<file path="src/rtl/fall_rank_recorder.sv">
// fall_rank_recorder
//   Records the order and time at which up to N_CH channels fall inside an
//   armed window, builds a k-nearest mask from the arrival ranks, then streams
//   one result entry per channel to a downstream consumer.
//
// Ports
//   clk, rst        single rising-edge clock, synchronous active-high reset
//   i_start         arm a new window (only honoured while idle)
//   i_k             k select, effective k = i_k + 1, sampled with i_start
//   i_fall          one-cycle falling-edge pulses, bit i = channel i
//   o_busy          high whenever the recorder is not idle
//   o_knn_mask      bit i set when channel i arrived with rank < k
//   o_timeout       window closed by timer saturation (sticky until next start)
//   o_rank_valid    result entry valid (drain phase only)
//   i_rank_ready    consumer ready for the current entry
//   o_rank_ch       channel index of the current entry
//   o_rank_hit      channel fell inside the window
//   o_rank_idx      arrival rank of the channel (0 when not hit)
//   o_rank_time     timer value at the fall (0 when not hit)
//   o_done          one-cycle pulse after the final entry is accepted
//   o_dbg_state     current FSM state (0 idle, 1 armed, 2 drain)
//
// Result stream handshake: an entry transfers on every rising edge where
// o_rank_valid and i_rank_ready are both high. While valid is high and ready
// is low, every entry field holds steady; valid never drops without a transfer.
module fall_rank_recorder #(
  parameter int N_CH  = 8,
  parameter int CNT_W = 12,
  parameter int K_W   = 3
) (
  input  logic                     clk,
  input  logic                     rst,
  input  logic                     i_start,
  input  logic [K_W-1:0]           i_k,
  input  logic [N_CH-1:0]          i_fall,
  output logic                     o_busy,
  output logic [N_CH-1:0]          o_knn_mask,
  output logic                     o_timeout,
  output logic                     o_rank_valid,
  input  logic                     i_rank_ready,
  output logic [$clog2(N_CH)-1:0]  o_rank_ch,
  output logic                     o_rank_hit,
  output logic [$clog2(N_CH)-1:0]  o_rank_idx,
  output logic [CNT_W-1:0]         o_rank_time,
  output logic                     o_done,
  output logic [1:0]               o_dbg_state
);

  localparam int IDX_W = $clog2(N_CH);
  localparam int PC_W  = $clog2(N_CH + 1);
  localparam int KC_W  = K_W + 1;

  typedef enum logic [1:0] {
    ST_IDLE  = 2'd0,
    ST_ARMED = 2'd1,
    ST_DRAIN = 2'd2
  } state_e;

  state_e             state_q, state_d;
  logic [CNT_W-1:0]   timer_q, timer_d;
  logic [N_CH-1:0]    seen_q, seen_d;
  logic [N_CH-1:0]    mask_q, mask_d;
  logic               timeout_q, timeout_d;
  logic [KC_W-1:0]    k_q, k_d;
  logic [IDX_W-1:0]   ptr_q, ptr_d;
  logic               done_q, done_d;
  logic [IDX_W-1:0]   rank_q [N_CH];
  logic [IDX_W-1:0]   rank_d [N_CH];
  logic [CNT_W-1:0]   time_q [N_CH];
  logic [CNT_W-1:0]   time_d [N_CH];

  logic [N_CH-1:0]    new_fall;
  logic [IDX_W-1:0]   rank_new [N_CH];
  logic [PC_W-1:0]    run_cnt;

  function automatic logic [PC_W-1:0] popcount(input logic [N_CH-1:0] v);
    logic [PC_W-1:0] c;
    c = '0;
    for (int i = 0; i < N_CH; i++) c = c + PC_W'(v[i]);
    return c;
  endfunction

  // Ranks for this cycle's new falls: channels already seen come first, then
  // simultaneous newcomers in ascending channel order.
  always_comb begin
    new_fall = '0;
    if (state_q == ST_ARMED) new_fall = i_fall & ~seen_q;
    run_cnt = popcount(seen_q);
    for (int i = 0; i < N_CH; i++) begin
      rank_new[i] = run_cnt[IDX_W-1:0];
      if (new_fall[i]) run_cnt = run_cnt + PC_W'(1);
    end
  end

  always_comb begin
    state_d   = state_q;
    timer_d   = timer_q;
    seen_d    = seen_q;
    mask_d    = mask_q;
    timeout_d = timeout_q;
    k_d       = k_q;
    ptr_d     = ptr_q;
    done_d    = 1'b0;
    rank_d    = rank_q;
    time_d    = time_q;

    case (state_q)
      ST_IDLE: begin
        if (i_start) begin
          state_d   = ST_ARMED;
          timer_d   = '0;
          seen_d    = '0;
          mask_d    = '0;
          timeout_d = 1'b0;
          k_d       = KC_W'(i_k) + KC_W'(1);
          ptr_d     = '0;
          for (int i = 0; i < N_CH; i++) begin
            rank_d[i] = '0;
            time_d[i] = '0;
          end
        end
      end

      ST_ARMED: begin
        // Timer saturates instead of wrapping; reaching max closes the window.
        if (timer_q != '1) timer_d = timer_q + CNT_W'(1);
        seen_d = seen_q | new_fall;
        for (int i = 0; i < N_CH; i++) begin
          if (new_fall[i]) begin
            rank_d[i] = rank_new[i];
            time_d[i] = timer_q;
            mask_d[i] = (KC_W'(rank_new[i]) < k_q);
          end
        end
        ptr_d = '0;
        if (timer_q == '1) begin
          state_d   = ST_DRAIN;
          timeout_d = 1'b1;
        end else if (&(seen_q | new_fall)) begin
          state_d = ST_DRAIN;
        end
      end

      ST_DRAIN: begin
        if (i_rank_ready) begin
          if (ptr_q == IDX_W'(N_CH - 1)) begin
            state_d = ST_IDLE;
            done_d  = 1'b1;
            ptr_d   = '0;
          end else begin
            ptr_d = ptr_q + IDX_W'(1);
          end
        end
      end

      default: state_d = ST_IDLE;
    endcase
  end

  always_ff @(posedge clk) begin
    if (rst) begin
      state_q   <= ST_IDLE;
      timer_q   <= '0;
      seen_q    <= '0;
      mask_q    <= '0;
      timeout_q <= 1'b0;
      k_q       <= '0;
      ptr_q     <= '0;
      done_q    <= 1'b0;
      for (int i = 0; i < N_CH; i++) begin
        rank_q[i] <= '0;
        time_q[i] <= '0;
      end
    end else begin
      state_q   <= state_d;
      timer_q   <= timer_d;
      seen_q    <= seen_d;
      mask_q    <= mask_d;
      timeout_q <= timeout_d;
      k_q       <= k_d;
      ptr_q     <= ptr_d;
      done_q    <= done_d;
      rank_q    <= rank_d;
      time_q    <= time_d;
    end
  end

  assign o_busy       = (state_q != ST_IDLE);
  assign o_knn_mask   = mask_q;
  assign o_timeout    = timeout_q;
  assign o_rank_valid = (state_q == ST_DRAIN);
  assign o_rank_ch    = o_rank_valid ? ptr_q : '0;
  assign o_rank_hit   = o_rank_valid & seen_q[ptr_q];
  assign o_rank_idx   = o_rank_hit ? rank_q[ptr_q] : '0;
  assign o_rank_time  = o_rank_hit ? time_q[ptr_q] : '0;
  assign o_done       = done_q;
  assign o_dbg_state  = state_q;

endmodule

</file>
<file path="config.mk">
export PLATFORM = asap7
export DESIGN_NAME = fall_rank_recorder
export DESIGN_NICKNAME = d
export VERILOG_FILES = /design/src/rtl/fall_rank_recorder.sv
export SDC_FILE = /design/constraint.sdc
export NUM_CORES = 1
export LEC_CHECK = 0
export BUFFER_PORTS_ARGS = -buffer_cell BUFx2_ASAP7_75t_R
export CELL_PAD_IN_SITES_DETAIL_PLACEMENT = 0
export CELL_PAD_IN_SITES_GLOBAL_PLACEMENT = 2
export CORE_ASPECT_RATIO = 1.4
export CORE_UTILIZATION = 37
export CORNER = TC
export CTS_BUF_LIST = BUFx4_ASAP7_75t_R
export CTS_CLUSTER_SIZE = 10
export DETAILED_ROUTE_END_ITERATION = 10
export GPL_TIMING_DRIVEN = 0
export PLACE_DENSITY_LB_ADDON = 0.1
export SETUP_SLACK_MARGIN = 20.0
export SLEW_MARGIN = 10
export SYNTH_ARGS = -nofsm -noshare
export SYNTH_HDL_FRONTEND = slang
export SYNTH_SLANG_ARGS = --single-unit
</file>
<file path="constraint.sdc">
# times in ps, capacitances in fF
create_clock -name clk -period 750 [get_ports clk]
set_clock_uncertainty 5 [all_clocks]
set_input_delay 75 -clock clk [delete_from_list [all_inputs] [get_ports clk]]
set_output_delay 75 -clock clk [all_outputs]
set_load 5 [all_outputs]
</file>
# Word level (Yosys, flattened, before mapping)
# Index checks and enable logic that the tools add are counted.
classes:
  reduce_logical: 20
  n_mux: 67
  add_sub_neg: 17
  eq_ne: 19
  n_lt_le_gt_ge: 10
  n_bitwise: 7
op_table:
  columns: ["cell", "n"]
  rows:
  - ["$pmux W96 S2", 1]
  - ["$mux W12", 13]
  - ["$mux W96", 1]
  - ["$mux W3", 22]
  - ["$pmux W24 S2", 1]
  - ["$bmux W12 S3", 1]
  - ["$reduce_and A3 Y1", 11]
  - ["$lt A3 B4 Y1", 8]
  - ["$pmux W8 S2", 2]
  - ["$add A3 B1 Y3 const B", 8]
  - ["$mux W24", 1]
  - ["$pmux W12 S2", 1]
  - ["$ne A2 B2 Y1 const B", 9]
  - ["$mux W8", 2]
  - ["$add A3 B1 Y3", 5]
  - ["$add A12 B1 Y12 const B", 1]
  - ["$eq A12 B12 Y1 const B", 1]
  - ["$mux W1", 12]
  - ["$ne A12 B12 Y1 const B", 1]
  - ["$mux W2", 5]
  - ["$bmux W3 S3", 1]
  - ["$pmux W3 S3", 1]
  - ["$and A8 B8 Y8", 1]
  - ["$ne A2 B1 Y1 const B", 4]
  - ["24 further kinds", 27]
word_totals:
  elab_cells: 171
  ff_bits: 159
  in_bits: 15

# Logic depth before layout (Yosys ltp)
# Gate-level depths: netlist (run 1).
logic_depth:
  depth_word: 24
  ltp_mapped: 17

# Least setup slack after synthesis (run 1)
# OpenSTA, ideal clock, no wires.
synth_path:
  kind: "register to register"
  from: "reg seen_q[0]"
  to: "reg mask_q[7] (netlist: o_knn_mask[7])"
  slack_ps: -27.0
  arrival_ps: 751.6
  stages_incl_launch_ff: 18
  setup_time_ps: 20.4
  n_path_buf: 1
  period_less_slack_ps: 777.0
  cell_sequence: "DFFHQNx1 FAx1 FAx1 INVx1 FAx1 OR2x4 FAx1 BUFx2 INVx1 AND5x1 AO21x1 AO32x1 AO21x1 XNOR2x2 OA31x2 OA211x2 AO221x1 AOI211x1"
synth_between:
  elab_chain_cells: 24
synth_rtl:
  columns: ["element", "line", "text"]
  rows:
  - ["from (decl)", "61", "logic [N_CH-1:0] seen_q, seen_d;"]
  - ["from (signal assigned)", "177", "seen_q <= seen_d;"]
  - ["$add A1 B1 Y2", "79", "for (int i = 0; i < N_CH; i++) c = c + PC_W'(v[i]);"]
  - ["$add A2 B1 Y3", "79", null]
  - ["$add A3 B1 Y3 (5 in series)", "79", null]
  - ["$add A3 B1 Y3", "91", "if (new_fall[i]) run_cnt = run_cnt + PC_W'(1);"]
  - ["$mux W3 (*)", "91", null]
  - ["$add A3 B1 Y3", "91", null]
  - ["$mux W3 (*)", "91", null]
  - ["$add A3 B1 Y3", "91", null]
  - ["[... 4 more ...]", null, null]
  - ["$mux W3 (*)", "91", null]
  - ["$add A3 B1 Y3", "91", null]
  - ["$mux W3 (*)", "91", null]
  - ["$add A3 B1 Y3", "91", null]
  - ["$mux W3 (*)", "91", null]
  - ["$lt A3 B4 Y1 (*)", "132", "mask_d[i] = (KC_W'(rank_new[i]) < k_q);"]
  - ["$mux W1 (*)", "129", "if (new_fall[i]) begin"]
  - ["$pmux W8 S2 (*)", "107", "case (state_q)"]
  - ["to (signal assigned)", "178", "mask_q <= mask_d;"]
  - ["to (decl)", "62", "logic [N_CH-1:0] mask_q, mask_d;"]
# Every way passes the cells marked *; elsewhere a longest branch is shown, timed or not. The select of a mux whose other input is x is not followed.
# A chain may end at the register's enable or synchronous reset.

# Worst setup path after layout (run 1)
layout_path:
  from: "reg seen_q[1]"
  to: "reg rank_q[2] (netlist bit)"
layout_between:
  elab_chain_cells: 23
layout_rtl:
  columns: ["element", "line", "text"]
  rows:
  - ["$add A1 B1 Y2", "79", null]
  - ["$add A2 B1 Y3", "79", null]
  - ["$add A3 B1 Y3 (5 in series)", "79", null]
  - ["$add A3 B1 Y3", "91", null]
  - ["$mux W3", "91", null]
  - ["$add A3 B1 Y3", "91", null]
  - ["$mux W3 (*)", "91", null]
  - ["$add A3 B1 Y3", "91", null]
  - ["[... 3 more ...]", null, null]
  - ["$add A3 B1 Y3", "91", null]
  - ["$mux W3 (*)", "91", null]
  - ["$add A3 B1 Y3", "91", null]
  - ["$mux W3 (*)", "91", null]
  - ["$add A3 B1 Y3", "91", null]
  - ["$mux W3 (*)", "91", null]
  - ["$mux W3 (*)", "129", null]
  - ["$pmux W24 S2 (*)", "107", null]
  - ["to (signal assigned)", "183", "rank_q <= rank_d;"]
  - ["to (decl)", "67", "logic [IDX_W-1:0] rank_q [N_CH];"]
# Marked as above.

==> out/qor.csv, run 1 <==
stage,metric,value,unit
layout,layout-drive-gt1-share,39.7,%
pwr,switching_share,42.9,%
clock_tree,clock-root-buffer,BUFx4,
global_routing,grt_pass1_wl,6170,um
clock_tree,cts_tree,done,
floorplanning,rows,85,
sta,slew_headroom,67.5,%
synthesis,ys_warn_count,1,
sta,finalCriticalPeriod,724,ps
floorplanning,fp.dieArea,466,um2
layout,antenna_cells,0,
clock_tree,h-tree-depth,4,
routing,antenna_left,0,
routing,wl_per_cell,2.99,um
floorplanning,pin_count,48,
layout,ff_latch_area,46.4,um2
pwr,power,860,uW
synthesis,ys_seq_area_share,32.7,%
pwr,power_leakage,156,nW
sta,setup_viol,0,
layout,multi_input_area,83.2,um2
floorplanning,fp.dieW,18.5,um
routing,dr.pass1.iters,4,
synthesis,syn_area,142,um2
synthesis,synth_cell_types,46,
sta,max_freq,1380,MHz
sta,finalSetupTns,0,ps
routing,drc,0,
global_routing,grt_max_degree,17,
routing,vias,11000,
pwr,combPwrFrac,50.7,%
placed_design,post_dp_cell_area,150,um2
global_routing,grt_usage,11.2,%
pwr,seqPwrFrac,32.0,%
min_path,hp-class,in -> reg,
layout,finalInstanceArea,155,um2
worst_setup_path,criticalPathCategory,reg -> reg,
run_status,status,"complete, no violations",
sta,hold_viol_final,0,
clock_tree,clk_latency,81,ps
placed_design,hpwlAfterDp,3330,um
layout,syn_to_final_growth,9.40,%
routing,wl_m3,2430,um
pwr,p_int,491,uW
floorplanning,die_h,25.2,um
synthesis,synthArstFlopShare,0,%
synthesis,ys.flop_type,DFFHQNx1,
worst_setup_path,start_kind,register,
pwr,vdd.ir_drop.worst,1540,uV
routing,wl_m4,204,um
placed_design,gp_congestion,0.592,
worst_setup_path,cp.required,809,ps
sta,finalCritPeriodShare,96.5,%
synthesis,synth_cells,1193,
synthesis,synth.net_count,1212,
sta,rsz0062_at_grt,yes,
pwr,p_sw,369,uW
clock_tree,cts_buffer_depth,2,
synthesis,ys_seq_elements,159,
layout,fin_cells,1461,
synthesis,synth_area_per_cell,0.119,um2
clock_tree,cts_sinks,159,
floorplanning,initial_utilization,37.5,%
pwr,p_clk_share,17.3,%
placed_design,placed_cells,1409,
routing,drtIter0Drc,227,
pwr,powerDensity,5550,nW/um2
clock_tree,path_clk_slew,29,ps
floorplanning,design.core.area,378,um2
worst_setup_path,cp_max_fo,4,
routing,vias_per_cell,7.55,
global_routing,grt_pass1_vias,9722,
sta,slew_viol_final,0,
layout,nFillCells,2135,
routing,postRouteWirelength,4370,um
flow_run,drv_cap,0,
sta,tightest_slew,104,ps
layout,fin_nets,1297,
worst_setup_path,cp-end-kind,register,
routing,wl_m2,1700,um
clock_tree,cts_buffers,17,
sta,whs,16.8,ps
worst_setup_path,critPathArrivalTime,783,ps
global_routing,grt_overflow,0,
placed_design,io_buffers,46,
power groups by stage:
| stage | clock, mW | sequential (mW) | combinational, mW |
|---|---|---|---|
| floorplan | 0 | 0.286 | 0.341 |
| global placement | 0 | 0.287 | 0.414 |
| detailed placement | 0 | 0.287 | 0.414 |
| CTS | 0.150 | 0.276 | 0.435 |
| global route | 0.158 | 0.276 | 0.454 |
| finish | 0.148 | 0.276 | 0.436 |
routing by layer:
| layer | part of all wire (%) | global-route usage [%] |
|---|---|---|
| M7 | 0 | 0 |
| M5 | 0.92 | 1.63 |
| M2 | 39 | 24.0 |
| M4 | 4.7 | 2.11 |
| M6 | 0 | 0 |
| M3 | 56 | 25.5 |
cells in the final DEF, fill, tap and decap left out, types with 7 or more instances in the layout:
cell type,synthesis,routed
INVx1,106,105
NOR2x1,142,141
DFFHQNx1,159,158
OR2x2,22,22
BUFx2,97,143
AO22x1,7,7
AO21x1,28,28
OA211x2,73,73
OA21x2,124,124
NAND2x1,92,92
MAJx2,13,13
BUFx3,2,21
AOI21x1,9,9
XNOR2x2,21,21
BUFx4,0,17
INVx2,1,7
OR3x1,145,145
AND2x2,33,33
AND3x1,40,40
flip-flops by register name (all words and copies together), names as in the netlist:
name and flops:
k_q 4, o_done 1, seen_q 8, o_knn_mask 8
timer_q 12, rank_q 24, o_timeout 1, time_q 96
ptr_q 3, o_dbg_state 2
path summary, 6_finish.rpt:
kind              slack [ps]        endpoint  startpoint  depth (start not counted)
setup / recovery          26       rank_q[2]   seen_q[1]                         18
hold / removal            17  o_dbg_state[0]     i_start                          3
setup reg to reg          26       rank_q[2]   seen_q[1]                         18
hold reg to reg           61      rank_q[10]  rank_q[10]                          3
kinds of logic (layout without fill, tap and decap cells):
family                     count (synthesis)  count (layout)  share of synthesized area [%]
buffers and inverters                    208             306                           8.56
and+or+nand+nor                          504             504                           31.7
DFF                                      159             159                           32.7
AOI/OAI and AO/OA                        274             274                           21.7
xor gates and xnor gates                  30              30                           3.44
adders and majority gates                 18              18                           1.88
critical path: stages (launching register included):
cell	delay (ps)
DFFHQNx1	72
FAx1	67
FAx1	61
INVx1	19
FAx1	71
OR2x4	43
FAx1	46
BUFx3	28
INVx3	8
AND5x1	39
AO21x1	17
AO32x1	30
AO21x1	28
XNOR2x2	44
AOI211x1	37
BUFx3	31
NOR3x1	13
OR3x1	33
AOI21x1	12
cell type report:
class / count / share of cell area [%]
plain buffers: 100 / 4.76
inverters: 108 / 3.10
clock buffers: 17 / 1.12
well taps: 170 / 3.20
repair buffers: 66 / 3.32
clock inverters: 15 / 0.875
multi-input cells: 826 / 53.7
flip-flops and latches: 159 / 29.9
cell usage after synthesis, drive strengths merged (6+ instances only):
cell,n,area [um2]
AND2,34,3.03
AND3,40,3.50
AND4,10,1.09
AO21,28,2.45
AO22,8,1.06
AOI21,9,1.05
AOI211,6,1.05
BUF,100,7.36
DFFHQN,159,46.4
INV,108,4.77
MAJ,14,1.85
NAND2,92,8.05
NOR2,142,12.4
OA21,124,12.7
OA211,73,8.51
OAI21,6,0.700
OR2,24,2.16
OR3,145,12.7
OR4,7,0.729
XNOR2,24,3.89
XOR2,6,0.977
what timing repair did:
item | in CTS | in global routing
hold buffers | 0 | 1
setup buffers | 16 | 3
gates resized for setup | 2 | 0
pin swaps | 14 | 1
setup endpoints to repair | 13 | 4
hold endpoints to repair | 0 | 1
through the flow:
stage	util (%)	setup slack, ps
floorplan	-	-11.9
global placement	39.7	-91.1
detailed placement	39.7	-93.1
CTS	40.9	20.8
global route	41.0	0.376
finish	41.0	26.4
No activity file was read; power rests on OpenSTA's default activity.
==> inputs of run 2 (changes only) <==
Settings changed: CORE_ASPECT_RATIO 1.4 to 2, PLACE_DENSITY_LB_ADDON 0.1 to 0.15.
==> out/qor.csv, run 2 (same netlist as run 1, synthesis figures left out) <==
stage,metric,value,unit
layout,largest_reg_flops,96,
placed_design,placed_cells,1443,
routing,drtIter0Drc,205,
flow_run,drv_cap,0,
min_path,min_path_cells,3,
sta,setup_viol,0,
layout,final_common_cell,DFFHQNx1,
run_status,status,"complete, no violations",
sta,slew_viol_final,0,
placed_design,hpwlAfterDp,3240,um
layout,top_regs,"time_q: 96 flops, rank_q: 24 flops, timer_q: 12 flops",
routing,antenna_left,0,
sta,finalSetupTns,0,ps
sta,finalCritPeriodShare,95.1,%
worst_setup_path,regToRegSetupSlack,37,ps
layout,antenna_cells,0,
sta,finalCriticalPeriod,713,ps
global_routing,grt_pass1_vias,9750,
worst_setup_path,start_kind,register,
routing,top_layer,M5,
layout,top_register,time_q,
sta,hold_viol_final,0,
pwr,power_leakage,158,nW
placed_design,post_dp_cell_area,151,um2
layout,final_cell_mix,"DFFHQNx1 (159), OR3x1 (145), BUFx2 (143)",
worst_setup_path,r2r-start,seen_q[0],
routing,postRouteWirelength,4240,um
min_path,hp-start,i_start,
layout,syn_to_final_growth,12.5,%
placed_design,gp_congestion,0.583,
clock_tree,cts_buffers,17,
floorplanning,die_h,29.7,um
worst_setup_path,criticalPathCategory,reg -> reg,
pwr,powerDensity,5690,nW/um2
global_routing,grt_pass1_wl,6020,um
worst_setup_path,critPathArrivalTime,774,ps
layout,fin_nets,1303,
layout,layout-drive-gt1-share,39.9,%
global_routing,grt_usage,10.8,%
worst_setup_path,cp.required,811,ps
routing,vias,11100,
layout,nFillCells,1997,
floorplanning,design.core.area,379,um2
sta,slew_headroom,67.1,%
placed_design,io_buffers,46,
worst_setup_path,reg2reg_depth,18,
sta,max_freq,1400,MHz
worst_setup_path,cp_max_fo,4,
min_path,hp-class,in -> reg,
routing,dr.pass1.iters,4,
sta,tightest_slew,105,ps
layout,fin_cells,1501,
clock_tree,clk_latency,83,ps
global_routing,grt_overflow,0,
floorplanning,pin_count,48,
routing,wl_m2,1620,um
floorplanning,fp.dieW,15.8,um
worst_setup_path,cp-end-kind,register,
routing,vias_per_cell,7.43,
floorplanning,fp.dieArea,470,um2
floorplanning,initial_utilization,37.4,%
worst_setup_path,crit_path_start,seen_q[0],
routing,drc,0,
routing,wl_m4,224,um
floorplanning,rows,102,
global_routing,grt_max_degree,19,
layout,finalInstanceArea,159,um2
clock_tree,clock-root-buffer,BUFx4,
min_path,min_to,o_dbg_state[0],
clock_tree,cts_tree,done,
routing,wl_per_cell,2.82,um
clock_tree,h-tree-depth,4,
clock_tree,path_clk_slew,30,ps
clock_tree,cts_sinks,159,
sta,rsz0062_at_grt,yes,
clock_tree,cts_buffer_depth,2,
routing,wl_m3,2320,um
pwr,vdd.ir_drop.worst,1840,uV
worst_setup_path,r2r_end,rank_q[2],
[run 2: cell count changes in the layout (fill, tap and decap cells not counted), sizes merged]
| cell | previous run | this run |
|---|---|---|
| CKINVDC | 1 | 11 |
| BUF | 183 | 189 |
| INV | 122 | 112 |
[run 2: how the worst max path moves through the flow]
| stage | end | slack [ps] | depth (start not counted) |
|---|---|---|---|
| 6_report | rank_q[2] | 37 | 18 |
| 5_1_grt | rank_q[2] | 7 | 18 |
| 4_1_cts | o_knn_mask[7] | 24 | 18 |
| 3_5_place_dp | o_knn_mask[7] | -75 | 17 |
| 3_3_place_gp | o_knn_mask[7] | -72 | 17 |
| 2_1_floorplan | o_knn_mask[7] | -12 | 17 |
[run 2: power breakdown]
part           internal, mW  switching [mW]
Clock                0.0578           0.121
Sequential            0.268         0.00741
Combinational         0.184           0.268
Total                 0.510           0.397
[run 2: worst max-delay path: stages, from the launching register on]
cell and delay (ps):
DFFHQNx1 67, FAx1 64, FAx1 58, INVx1 20
FAx1 66, OR2x4 42, FAx1 45, BUFx3 30
INVx4 10, AND5x2 39, AO21x1 17, AO32x1 30
AO21x1 27, XNOR2x2 43, AOI211x1 39, BUFx3 32
NOR3x1 13, OR3x1 33, AOI21x1 12
[run 2: final cells by class]
type / instances / area, um2 / share of cell area, %
buffer: 100 / 7.38 / 4.63
multi-input combinational: 826 / 83.4 / 52.3
inverter: 108 / 4.81 / 3.02
sequential: 159 / 46.4 / 29.1
timing repair buffer: 72 / 5.61 / 3.52
clock buffer: 17 / 1.74 / 1.09
clock inverter: 15 / 4.16 / 2.61
tap: 204 / 5.95 / 3.73
[run 2: layer usage]
metal,track usage [%],up-vias
M7,0,-
M6,0,0
M5,2.21,0
M4,1.49,63
M3,24.5,532
M2,23.3,6354
M1,-,4198
[run 2: through the flow]
stage               hold WS [ps]  setup WS (ps)  utilization (%)  power, mW
finish                      16.2           37.1             42.0      0.907
CTS                        0.969           24.1             41.5      0.875
floorplan                   58.5          -11.9                -      0.627
detailed placement          61.6          -75.4             39.8      0.701
global placement            61.4          -72.2             39.8      0.702
global route                10.9           7.30             42.0      0.932
[run 2: repair_timing]
| item | CTS | global route |
|---|---|---|
| setup buffers | 6 | 19 |
| setup endpoints to repair | 10 | 4 |
| endpoints found under the hold margin | 0 | 1 |
| hold buffers | 0 | 1 |
| gates resized for setup | 0 | 3 |
| pin swaps | 4 | 14 |
==> inputs of run 3 (changes only) <==
Settings changed: ABC_AREA from default to 1.
==> out/qor.csv, run 3 <==
stage,metric,value,unit
sta,tightest_slew,116,ps
synthesis,synth.net_count,1150,
synthesis,synth_area_per_cell,0.119,um2
synthesis,yosysTopAreaCellShare,34.4,%
floorplanning,fp.dieArea,450,um2
floorplanning,fp.dieW,15.5,um
floorplanning,pin_count,48,
clock_tree,clock-root-buffer,BUFx4,
synthesis,synth_cells,1131,
floorplanning,die_h,29.0,um
pwr,p_clk_share,22.3,%
pwr,p_sw,257,uW
routing,dr.pass1.iters,4,
routing,postRouteWirelength,3950,um
run_status,status,"complete, no violations",
layout,antenna_cells,0,
worst_setup_path,worst_path_max_delay_cell,DFFHQNx1,
worst_setup_path,crit_path_start,seen_q[3],
synthesis,yosys.area.top_type,DFFHQNx1,
flow_run,drv_cap,0,
layout,largest_reg_flops,96,
synthesis,synth-simple-area-share,11.0,%
layout,layout-drive-gt1-share,40.0,%
synthesis,synth.most_common_cell,INVx1,
pwr,vdd.ir_drop.worst,1350,uV
routing,wl_per_cell,2.75,um
sta,slew_headroom,63.8,%
routing,vias_per_cell,7.14,
pwr,p_int,449,uW
layout,fin_nets,1245,
sta,hold_viol_final,0,
worst_setup_path,cp-end-kind,register,
clock_tree,cts_buffer_depth,2,
clock_tree,h-tree-depth,4,
layout,fin_cells,1437,
clock_tree,clk_latency,80,ps
worst_setup_path,crit_family,adder cells,
clock_tree,cts_buffers,17,
layout,top_register,time_q,
routing,vias,10300,
clock_tree,path_clk_slew,30,ps
worst_setup_path,cp_slowest_stage_delay,68,ps
floorplanning,initial_utilization,37.6,%
synthesis,synth_fa_ha_area_share,0.994,%
global_routing,grt_pass1_wl,5640,um
routing,wl_m4,165,um
synthesis,ys_warn_count,1,
pwr,switching_share,36.4,%
layout,top_regs,"time_q: 96 flops, rank_q: 24 flops, timer_q: 12 flops",
layout,syn_to_final_growth,11.7,%
worst_setup_path,cp.required,811,ps
sta,setup_viol,0,
placed_design,gp_congestion,0.558,
routing,drc,0,
layout,final_cell_mix,"INVx1 (187), DFFHQNx1 (159), AO21x1 (146)",
synthesis,ys_seq_area_share,34.4,%
worst_setup_path,critPathArrivalTime,769,ps
layout,nFillCells,1964,
placed_design,io_buffers,47,
sta,setup_ws,41.3,ps
floorplanning,design.core.area,359,um2
worst_setup_path,crit_chain,FAx1 > FAx1 > INVx1 > FAx1 > BUFx3 > OR2x2 > FAx1 > BUFx3 > XOR2x2 > NAND2x1 > XOR2x2 > XOR2x2 > NAND2x1 > NAND2x1 > NAND2x2 > INVx2 > OAI21x1 > NAND2x1 > OAI21x1 > OAI21x1 > AOI21x1,
synthesis,synth_cell_types,40,
routing,drtIter0Drc,209,
global_routing,grt_pass1_vias,9214,
worst_setup_path,criticalPathCategory,reg -> reg,
sta,slew_viol_final,0,
sta,whs,15.7,ps
clock_tree,cts_sinks,159,
sta,finalCriticalPeriod,709,ps
placed_design,hpwlAfterDp,3140,um
synthesis,ys.flop_type,DFFHQNx1,
synthesis,synth.top_cells.by_count,"INVx1 (188), DFFHQNx1 (159), AO21x1 (146), OA21x2 (113), OA211x2 (109)",
synthesis,synthArstFlopShare,0,%
synthesis,synth-compound-area-share,40.7,%
worst_setup_path,cp_max_fo,5,
routing,wl_m2,1310,um
global_routing,grt_max_degree,17,
sta,finalCritPeriodShare,94.5,%
floorplanning,rows,99,
global_routing,grt_usage,10.6,%
pwr,powerDensity,4680,nW/um2
routing,antenna_left,0,
pwr,combPwrFrac,36.2,%
clock_tree,hold_buffers,0,
synthesis,synthTopCellsByArea,"DFFHQNx1 (34%), AO21x1 (9.5%), OA211x2 (9.4%), OA21x2 (8.5%), INVx1 (6.1%)",
worst_setup_path,r2r_end,o_knn_mask[7],
sta,rsz0062_at_grt,yes,
worst_setup_path,start_kind,register,
synthesis,synth_xor_area_share,1.44,%
clock_tree,cts_tree,done,
min_path,hp-class,in -> reg,
pwr,power_leakage,142,nW
worst_setup_path,path_buf_inv,4,
worst_setup_path,r2r-start,seen_q[3],
sta,max_freq,1410,MHz
global_routing,grt_overflow,0,
synthesis,ys_seq_elements,159,
worst_setup_path,endpoint,o_knn_mask[7],
routing,wl_m3,2420,um
pwr,power,706,uW
worst_setup_path,regToRegSetupSlack,41,ps
synthesis,syn_area,135,um2
worst_setup_path,crit_cells,21,
pwr,seqPwrFrac,41.4,%
worst_setup_path,reg2reg_depth,21,
synthesis,synth_comb_area_leader,compound AO/OA/AOI/OAI gates,
placed_design,placed_cells,1376,
layout,final_common_cell,INVx1,
placed_design,place_ws,-56.6,ps
==> run 3: how the worst min path moves through the flow <==
stage                start          end  slack (ps)  cells past startpoint
2_1_floorplan  timer_q[10]  timer_q[10]          53                      1
3_3_place_gp    timer_q[8]   timer_q[8]          54                      1
3_5_place_dp    timer_q[8]   timer_q[8]          56                      1
4_1_cts             i_k[0]       k_q[0]          12                      3
5_1_grt             i_k[0]       k_q[0]           9                      3
6_report            i_k[0]       k_q[0]          16                      3
==> run 3: through the flow <==
stage	TNS, ps	instance area [um2]	utilization (%)
after global routing	0	151	42.0
final	0	151	42.0
after detailed placement	-243	144	40.1
after floorplan	0	135	-
after global placement	-203	144	40.1
after CTS	0	149	41.5
==> run 3: cell type report <==
class	count	area [um2]	area share [%]
buffer	85	6.56	4.35
clock buffer	18	1.84	1.22
clock inverter	14	1.95	1.30
inverter	198	9.04	5.99
multi-input combinational	689	73.2	48.5
sequential	159	46.4	30.7
tap	198	5.77	3.83
timing repair buffer	76	6.08	4.03
==> run 3: kinds of logic after synthesis <==
group | Yosys count
AO/OA/AOI/OAI | 515
buffers and inverters | 283
flip-flops | 159
AND/OR/NAND/NOR | 154
XOR/XNOR | 12
adder cells (fa/ha/maj) | 8
==> run 3: worst register-to-register path, stage by stage, from the launching register on <==
cell,delay (ps)
DFFHQNx1,68
FAx1,61
FAx1,60
INVx1,19
FAx1,60
BUFx3,27
OR2x2,26
FAx1,44
BUFx3,29
XOR2x2,44
NAND2x1,13
XOR2x2,45
XOR2x2,40
NAND2x1,24
NAND2x1,21
NAND2x2,21
INVx2,10
OAI21x1,18
NAND2x1,16
OAI21x1,16
OAI21x1,13
AOI21x1,15
==> run 3: layer usage <==
metal | vias to the layer above | track usage [%] | part of all wire [%]
M5 | 0 | 1.77 | 1.4
M7 | - | 0 | 0
M4 | 42 | 1.58 | 4.2
M3 | 365 | 27.4 | 61
M2 | 5822 | 19.4 | 33
M6 | 0 | 0 | 0
M1 | 4030 | - | -
==> run 3: repair_timing <==
item | 4_1_cts | 5_1_grt
pin swaps | 7 | 22
hold endpoints to repair | 0 | 0
gates resized for setup | 3 | 2
endpoints found under the setup margin | 10 | 6
setup buffers | 9 | 20
==> run 3: power groups by stage <==
stage	Clock [mW]	Combinational [mW]	Sequential, mW
6_report	0.158	0.255	0.292
5_1_grt	0.167	0.267	0.293
4_1_cts	0.159	0.248	0.293
3_5_place_dp	0	0.244	0.304
3_3_place_gp	0	0.243	0.304
2_1_floorplan	0	0.206	0.303
